`src/rtl/reverb_engine.sv`:
```
// Feedback comb reverb sequencer: y[n] = x[n] + ((ALPHA_NUM * y[n-K]) >>> 3), run in place on sample memory.
// Optional macro REVERB_SATURATE_EN clamps each output to [-64, 63]; without it the sum wraps to 7 bits.
module reverb_engine #(
  parameter int unsigned N_SAMPLES = 133405,
  parameter int unsigned OUT_BASE  = 133405,
  parameter int unsigned DELAY_K   = 2205,
  parameter int unsigned ALPHA_NUM = 5
) (
  input  logic        clk,
  input  logic        rst_n,
  input  logic        start,
  output logic        busy,
  output logic        done,
  output logic [31:0] mem_addr,
  output logic        mem_we,
  output logic [6:0]  mem_wdata,
  input  logic [31:0] mem_rdata,
  output logic [31:0] sample_idx,
  output logic [2:0]  o_dbg_state
);

  typedef enum logic [2:0] {
    S_IDLE = 3'd0,
    S_RD_X = 3'd1,
    S_RD_Y = 3'd2,
    S_CALC = 3'd3,
    S_WR   = 3'd4,
    S_DONE = 3'd5
  } state_t;

  localparam logic [31:0]        LP_K     = 32'(DELAY_K);
  localparam logic [31:0]        LP_OUT   = 32'(OUT_BASE);
  localparam logic [31:0]        LP_LAST  = 32'(N_SAMPLES - 1);
  localparam logic signed [10:0] LP_ALPHA = 11'(ALPHA_NUM);

  state_t      r_state;
  logic [31:0] r_n;
  logic [31:0] r_addr;
  logic        r_we;
  logic [6:0]  r_wdata;
  logic        r_busy;
  logic        r_done;
  logic [6:0]  r_x;
  logic [6:0]  r_yd;
  logic        r_no_echo;

  logic signed [10:0] w_x_ext;
  logic signed [10:0] w_yd_ext;
  logic signed [10:0] w_prod;
  logic signed [10:0] w_sum;
  logic [6:0]         w_result;
  logic               w_unused;

  assign w_unused = &{1'b0, mem_rdata[31:7]};

  assign w_x_ext  = {{4{r_x[6]}}, r_x};
  assign w_yd_ext = {{4{r_yd[6]}}, r_yd};
  assign w_prod   = LP_ALPHA * w_yd_ext;
  assign w_sum    = w_x_ext + (w_prod >>> 3);

`ifdef REVERB_SATURATE_EN
  always_comb begin
    w_result = w_sum[6:0];
    if (w_sum > 11'sd63)
      w_result = 7'h3F;
    else if (w_sum < -11'sd64)
      w_result = 7'h40;
  end
`else
  assign w_result = w_sum[6:0];
`endif

  // Read data lands one edge after its address cycle, so each capture happens on the
  // edge that leaves the corresponding read state.
  always_ff @(posedge clk or negedge rst_n) begin
    if (!rst_n) begin
      r_state   <= S_IDLE;
      r_n       <= '0;
      r_addr    <= '0;
      r_we      <= 1'b0;
      r_wdata   <= '0;
      r_busy    <= 1'b0;
      r_done    <= 1'b0;
      r_x       <= '0;
      r_yd      <= '0;
      r_no_echo <= 1'b0;
    end else begin
      case (r_state)
        S_IDLE: begin
          if (start) begin
            r_n     <= '0;
            r_addr  <= '0;
            r_busy  <= 1'b1;
            r_state <= S_RD_X;
          end
        end
        S_RD_X: begin
          r_x       <= mem_rdata[6:0];
          r_no_echo <= (r_n < LP_K);
          r_addr    <= LP_OUT + r_n - LP_K;
          r_state   <= S_RD_Y;
        end
        S_RD_Y: begin
          r_yd    <= r_no_echo ? 7'd0 : mem_rdata[6:0];
          r_state <= S_CALC;
        end
        S_CALC: begin
          r_wdata <= w_result;
          r_addr  <= LP_OUT + r_n;
          r_we    <= 1'b1;
          r_state <= S_WR;
        end
        S_WR: begin
          r_we <= 1'b0;
          if (r_n == LP_LAST) begin
            r_busy  <= 1'b0;
            r_done  <= 1'b1;
            r_state <= S_DONE;
          end else begin
            r_n     <= r_n + 32'd1;
            r_addr  <= r_n + 32'd1;
            r_state <= S_RD_X;
          end
        end
        S_DONE: begin
          if (start) begin
            r_done  <= 1'b0;
            r_busy  <= 1'b1;
            r_n     <= '0;
            r_addr  <= '0;
            r_state <= S_RD_X;
          end
        end
        default: r_state <= S_IDLE;
      endcase
    end
  end

  assign busy        = r_busy;
  assign done        = r_done;
  assign mem_addr    = r_addr;
  assign mem_we      = r_we;
  assign mem_wdata   = r_wdata;
  assign sample_idx  = r_n;
  assign o_dbg_state = r_state;

endmodule

```
`config.mk`:
```
export PLATFORM = asap7
export DESIGN_NAME = reverb_engine
export DESIGN_NICKNAME = d
export VERILOG_FILES = /design/src/rtl/reverb_engine.sv
export SDC_FILE = /design/constraint.sdc
export NUM_CORES = 1
export LEC_CHECK = 0
export BUFFER_PORTS_ARGS = -buffer_cell BUFx4_ASAP7_75t_R
export CORE_MARGIN = 1
export CORE_UTILIZATION = 45
export CORNER = TC
export DETAILED_ROUTE_END_ITERATION = 7
export HOLD_SLACK_MARGIN = 3.0
export PLACE_DENSITY_LB_ADDON = 0.2
export SKIP_LAST_GASP = 1
export SLEW_MARGIN = 20
export SYNTH_ARGS = -nofsm -noshare
export SYNTH_HDL_FRONTEND = slang
export SYNTH_SLANG_ARGS = --single-unit
```
`constraint.sdc`:
```
# times in ps, capacitances in fF
create_clock -name clk -period 552 [get_ports clk]
set_input_delay 27.6 -clock clk [delete_from_list [all_inputs] [get_ports clk]]
set_output_delay 27.6 -clock clk [all_outputs]
set_load 0.5 [all_outputs]
```
==> results of run 1 <==
==> state kept, by name (all words and copies together), names as in the netlist <==
| name | count |
|---|---|
| done | 1 |
| r_yd | 7 |
| busy | 1 |
| r_x | 7 |
| sample_idx | 32 |
| mem_we | 1 |
| r_no_echo | 1 |
| o_dbg_state | 3 |
| mem_addr | 32 |
| mem_wdata | 7 |
==> worst max-delay path by stage <==
stage / startpoint / endpoint / slack, ps / cells after the start
global route: r_yd[1] / mem_wdata[6] / 18 / 16
global placement: r_yd[1] / mem_wdata[6] / 43 / 16
detailed placement: r_yd[1] / mem_wdata[6] / 38 / 16
finish: r_yd[1] / mem_wdata[6] / 37 / 16
floorplan: r_yd[3] / mem_wdata[6] / 42 / 16
CTS: r_yd[1] / mem_wdata[6] / 34 / 16
==> power breakdown <==
| part | internal, mW | switching [mW] |
|---|---|---|
| Combinational | 0.0297 | 0.0268 |
| Sequential | 0.154 | 0.00323 |
| Clock | 0.0446 | 0.0807 |
| Total | 0.228 | 0.111 |
==> critical path, delay by kind of cell, from the launching register on <==
family | cells | cell delay [ps]
and+or+nand+nor | 2 | 40
adders and majority gates | 5 | 124
xor gates and xnor gates | 5 | 193
buffers and inverters | 3 | 49
DFF | 1 | 74
AOI/OAI and AO/OA | 1 | 24
==> stage by stage <==
step | instance area [um2] | utilization (%)
floorplan | 109 | -
CTS | 122 | 52.9
global placement | 119 | 51.6
finish | 123 | 53.3
global route | 123 | 53.3
detailed placement | 119 | 51.6
==> logic make-up after synthesis <==
kind of cell	after synthesis	synth area share (%)
simple gates	256	22.9
compound gates	237	25.8
buf+inv	166	9.01
flops	92	33.1
xor+xnor	50	7.64
fa+ha+maj	8	1.55
other cells	1	0.0415
==> what timing repair did <==
item / CTS / global route
endpoints found under the hold margin: 25 / 29
hold buffers: 11 / 2
gates resized for setup: 0 / 0
==> cell usage in the layout (no fill, tap or decap), types with 26 or more instances in the layout <==
master         n
INVx1        104
BUFx4         95
DFFASRHQNx1   92
TIEHIx1       92
AO21x1        70
XNOR2x2       41
OR3x1         41
AND3x1        40
NAND2x1       38
OA21x2        36
NOR2x1        31
AND2x2        31
BUFx3         31
OAI21x1       26
==> per-layer routing <==
metal	vias up	track usage (%)
M7	-	0
M6	0	0
M5	0	2.15
M4	55	1.63
M3	511	20.2
M2	4680	25.8
M1	3049	-
==> cell type report <==
| cell class | instances | area share (%) |
|---|---|---|
| Inverter | 105 | 3.74 |
| Sequential cell | 92 | 28.3 |
| Timing Repair Buffer | 132 | 10.6 |
| Clock inverter | 6 | 0.876 |
| Clock buffer | 10 | 0.912 |
| Tie cell | 92 | 3.27 |
| Multi-Input combinational cell | 551 | 49.6 |
| Tap cell | 112 | 2.65 |
==> flow_summary.yaml, run 1 <==
hold_path:
  worstHoldStart: "start"
  hold_end: "o_dbg_state[2]"
  hp-class: "in2reg"
  hold_path_depth: 4
worst_setup_path:
  path_class: "reg2reg"
  critPathSlowestCell: "DFFASRHQNx1"
  path_max_fanout: 3
  cp-start-kind: "flop"
  r2r-start: "r_yd[1]"
  critical_path.most_common_cell: "FAx1"
  rr_worst_depth: 16
  cp_slowest_stage_delay_ps: 74
  r2r_slack_ps: 37
  reg2reg_to: "mem_wdata[6]"
  cp-end-kind: "flop"
  critPathArrivalTime_ps: 573
  crit_chain: "XNOR2x2 > OR3x1 > INVx1 > FAx1 > INVx1 > FAx1 > INVx1 > FAx1 > XOR2x2 > XNOR2x2 > FAx1 > FAx1 > XNOR2x2 > XNOR2x2 > NAND2x1 > OA21x2"
  critPathRequiredTime_ps: 609
route:
  m3_length_mm: 1.24
  dr.pass1.iters: 4
  wl_per_cell_um: 2.30
  highest-signal-layer: "M5"
  vias_per_cell: 7.54
  antenna_left: 0
  m2Wirelength_mm: 1.02
  vias: 8295
  drcViolationCount: 0
  drt-total-wl_mm: 2.53
  wl_m4_um: 220
  drtIter0Drc: 195
die:
  start_util_pct: 45.7
  die_y_um: 17.3
  core_um2: 231
  die_w_um: 17.3
  rows: 56
  ios: 112
  dieArea_um2: 300
global_route:
  grt_max_degree: 93
  grt_usage_pct: 10.2
  overflow: 0
  grt_pass1_vias: 7218
  grt_pass1_wl_mm: 3.92
synthesis:
  synthCells: 810
  async_flop_share_pct: 100
  synth.area.top_cells: "DFFASRHQNx1 (33%), XNOR2x2 (6.2%), AO21x1 (5.8%), INVx1 (4.3%), OA21x2 (3.5%)"
  yosys.area.top_type: "DFFASRHQNx1"
  ys_seq_area_share_pct: 33.1
  synth_ff_type: "DFFASRHQNx1"
  synth_top_area_share_pct: 33.1
  synth.most_common_cell: "INVx1"
  ys_ff_latch: 92
  syn_area_per_cell_um2: 0.130
  syn_area_um2: 106
  synth_common_cells: "INVx1 (104), DFFASRHQNx1 (92), AO21x1 (70), BUFx2 (50)"
  yosysUniqueCellTypes: 40
  ys_warn_count: 1
cts:
  cts_tree: "done"
  cts_made_buffers: 9
  htreeDepth: 3
  clk_pin_slew_ps: 32
  cts_root_buffer: "BUFx4"
  postCtsSetupBuffers: 0
  clock_sinks: 92
  ctsLongestPathBuffers: 2
  clkLatencyLatePin_ps: 70
run_status:
  status: "complete, no violations"
power_and_ir_drop:
  totalPowerFinal_mw: 0.339
  p_leak_nw: 121
  powerDensity_nw_per_um2: 2750
  ir_worst_vdd_uv: 1710
placed_design:
  port-buffer-count: 86
  dp.cells: 1069
  place.gp.congestion: 0.606
  pre_cts_slack_ps: 37.9
  dp_hpwl_mm: 1.83
timing:
  final.period_utilization_pct: 93.3
  rsz0062_at_grt: "false"
  fin_worst_skew_ps: 6.39
  tns_ps: 0
  fin_crit_ps: 515
  fin_ws_ps: 36.8
  slew_viol_final: 0
  max_freq_mhz: 1940
  holdWs_ps: 8.88
  tightest_slew_ps: 141
  setup_viol: 0
  relSlewSlack_pct: 56.0
  hold_viol: 0
final_layout:
  fin_nets: 1026
  num-fill-cells: 1308
  regArea_um2: 34.9
  drive_above_1_share_pct: 32.9
  diodes: 0
  fin_cells: 1100
  syn2layout_area_growth_pct: 16.7
  multi_input_area_um2: 61.1
run:
  drv_cap: 0
Note: power is estimated with default switching activity, not from simulation.
==> inputs of run 2 (changes only) <==
--- a/config.mk
+++ b/config.mk
@@ -7,7 +7,7 @@
 export LEC_CHECK = 0
 export BUFFER_PORTS_ARGS = -buffer_cell BUFx4_ASAP7_75t_R
 export CORE_MARGIN = 1
-export CORE_UTILIZATION = 45
+export CORE_UTILIZATION = 40
 export CORNER = TC
 export DETAILED_ROUTE_END_ITERATION = 7
 export HOLD_SLACK_MARGIN = 3.0
==> run 2 against run 1 <==
  * First-iteration DRC count increased by 19%
  * Hold slack got worse by 1.9 ps
  * Register-to-register slack about the same
==> flow_summary.yaml, run 2 (synthesized netlist as in run 1, its figures left out) <==
run_status:
  status: "complete, no violations"
power_and_ir_drop:
  ir_worst_vdd_uv: 2020
  p_int_mw: 0.225
  powerDensity_nw_per_um2: 2770
  p_sw_share_pct: 34.5
  p_seq_share_pct: 45.8
  combPwrFrac_pct: 16.6
  p_leak_nw: 121
  switchingPower_mw: 0.118
  p_clk_share_pct: 37.6
timing:
  setup_viol: 0
  slew_viol_final: 0
  fin_worst_skew_ps: 6.36
  tns_ps: 0
  final.period_utilization_pct: 93.6
  max_freq_mhz: 1940
  hold_viol: 0
  rsz0062_at_grt: "false"
  relSlewSlack_pct: 49.4
  fin_crit_ps: 517
  tightest_slew_ps: 162
  fin_ws_ps: 35.3
  holdWs_ps: 7.02
cts:
  post_cts_resized: 0
  hold_buffers: 13
  cts_root_buffer: "BUFx4"
  cts_made_buffers: 9
  htreeDepth: 3
  clkLatencyLatePin_ps: 70
  postCtsSetupBuffers: 0
  clk_pin_slew_ps: 37
  ctsLongestPathBuffers: 2
  clock_sinks: 92
  cts_tree: "done"
worst_setup_path:
  critPathSlowestCell: "DFFASRHQNx1"
  path_class: "reg2reg"
  r2r-start: "r_yd[1]"
  cp_slowest_stage_delay_ps: 74
  cp-end-kind: "flop"
  reg2reg_to: "mem_wdata[6]"
  cp_top_family: "XOR/XNOR gates"
  critPathRequiredTime_ps: 611
  crit_chain: "XNOR2x2 > OR3x1 > INVx1 > FAx1 > INVx1 > FAx1 > INVx1 > FAx1 > XOR2x2 > XNOR2x2 > FAx1 > FAx1 > XNOR2x2 > XNOR2x2 > NAND2x1 > OA21x2"
  critPathArrivalTime_ps: 576
  r2r_slack_ps: 35
  cp-start-kind: "flop"
  worst-path-buf-inv: 3
  critical_path.most_common_cell: "FAx1"
  rr_worst_depth: 16
  path_max_fanout: 3
placed_design:
  pre_cts_slack_ps: 37.3
  port-buffer-count: 86
  dp_hpwl_mm: 1.91
  place_area_um2: 119
  place.gp.congestion: 0.580
route:
  m2Wirelength_mm: 1.10
  dr.pass1.iters: 4
  wl_m4_um: 196
  drtIter0Drc: 233
  highest-signal-layer: "M5"
  wl_per_cell_um: 2.38
  m3_length_mm: 1.30
  drcViolationCount: 0
  vias: 8358
  drt-total-wl_mm: 2.63
  vias_per_cell: 7.56
  antenna_left: 0
final_layout:
  fin_nets: 1026
  final_common_cell: "INVx1"
  syn2layout_area_growth_pct: 17.2
  diodes: 0
  num-fill-cells: 1427
  drive_above_1_share_pct: 32.9
  finalInstanceArea_um2: 124
  final_cell_mix: "INVx1 (104), BUFx4 (95), DFFASRHQNx1 (92), TIEHIx1 (92), AO21x1 (70)"
  fin_util_pct: 47.9
die:
  dieArea_um2: 333
  die_w_um: 18.2
  die_y_um: 18.2
  ios: 112
  start_util_pct: 40.9
  core_um2: 258
  rows: 59
global_route:
  grt_pass1_vias: 7287
  grt_max_degree: 53
  grt_usage_pct: 9.42
  overflow: 0
  grt_pass1_wl_mm: 4.05
run:
  drv_cap: 0
hold_path:
  hp-class: "in2async"
run 2: changes by cell type in the layout (fill, tap and decap cells not counted):
cell	delta
INVx4	-2
BUFx10	-1
BUFx3	-2
INVx6	-1
CKINVDCx5p33	+1
INVx5	+1
CKINVDCx10	+1
INVx8	+1
BUFx2	+2
run 2: how the worst max path moves through the flow:
stage                  from            to  slack, ps  cells after the start
CTS                 r_yd[1]  mem_wdata[6]         34                     16
floorplan           r_yd[3]  mem_wdata[6]         42                     16
global placement    r_yd[1]  mem_wdata[6]         42                     16
finish              r_yd[1]  mem_wdata[6]         35                     16
detailed placement  r_yd[1]  mem_wdata[6]         37                     16
global route        r_yd[1]  mem_wdata[6]         12                     16
run 2: area by class of cell:
cell class / instances / area (um2) / share of cell area [%]
multi-input cells: 551 / 61.1 / 49.4
well taps: 118 / 3.44 / 2.78
inverters: 105 / 4.61 / 3.72
repair buffers: 132 / 13.0 / 10.5
tie cells: 92 / 4.02 / 3.25
clock buffers: 9 / 0.919 / 0.743
flip-flops and latches: 92 / 34.9 / 28.2
clock inverters: 7 / 1.71 / 1.38
run 2: per-layer routing:
metal  vias to the layer above  global-route usage (%)
M1                        3051                       -
M2                        4790                    23.6
M3                         462                    18.7
M4                          55                    1.66
M5                           0                    1.90
M6                           0                       0
M7                           -                       0
run 2: stage by stage:
stage               cells  total power [mW]
floorplan             901             0.197
global placement     1073             0.216
detailed placement   1073             0.217
CTS                  1102             0.344
global route         1106             0.355
finish               1106             0.343
run 2: tightest hold or removal path, delay by kind of cell:
| family | cells | cell delay, ps |
|---|---|---|
| buffers and inverters | 4 | 84 |
run 2: power groups by stage:
stage / clock network [mW] / logic (mW) / registers [mW]
after CTS: 0.131 / 0.0558 / 0.157
after global routing: 0.137 / 0.0603 / 0.157
after detailed placement: 0 / 0.0542 / 0.162
after floorplan: 0 / 0.0350 / 0.162
after global placement: 0 / 0.0540 / 0.162
final: 0.129 / 0.0569 / 0.157
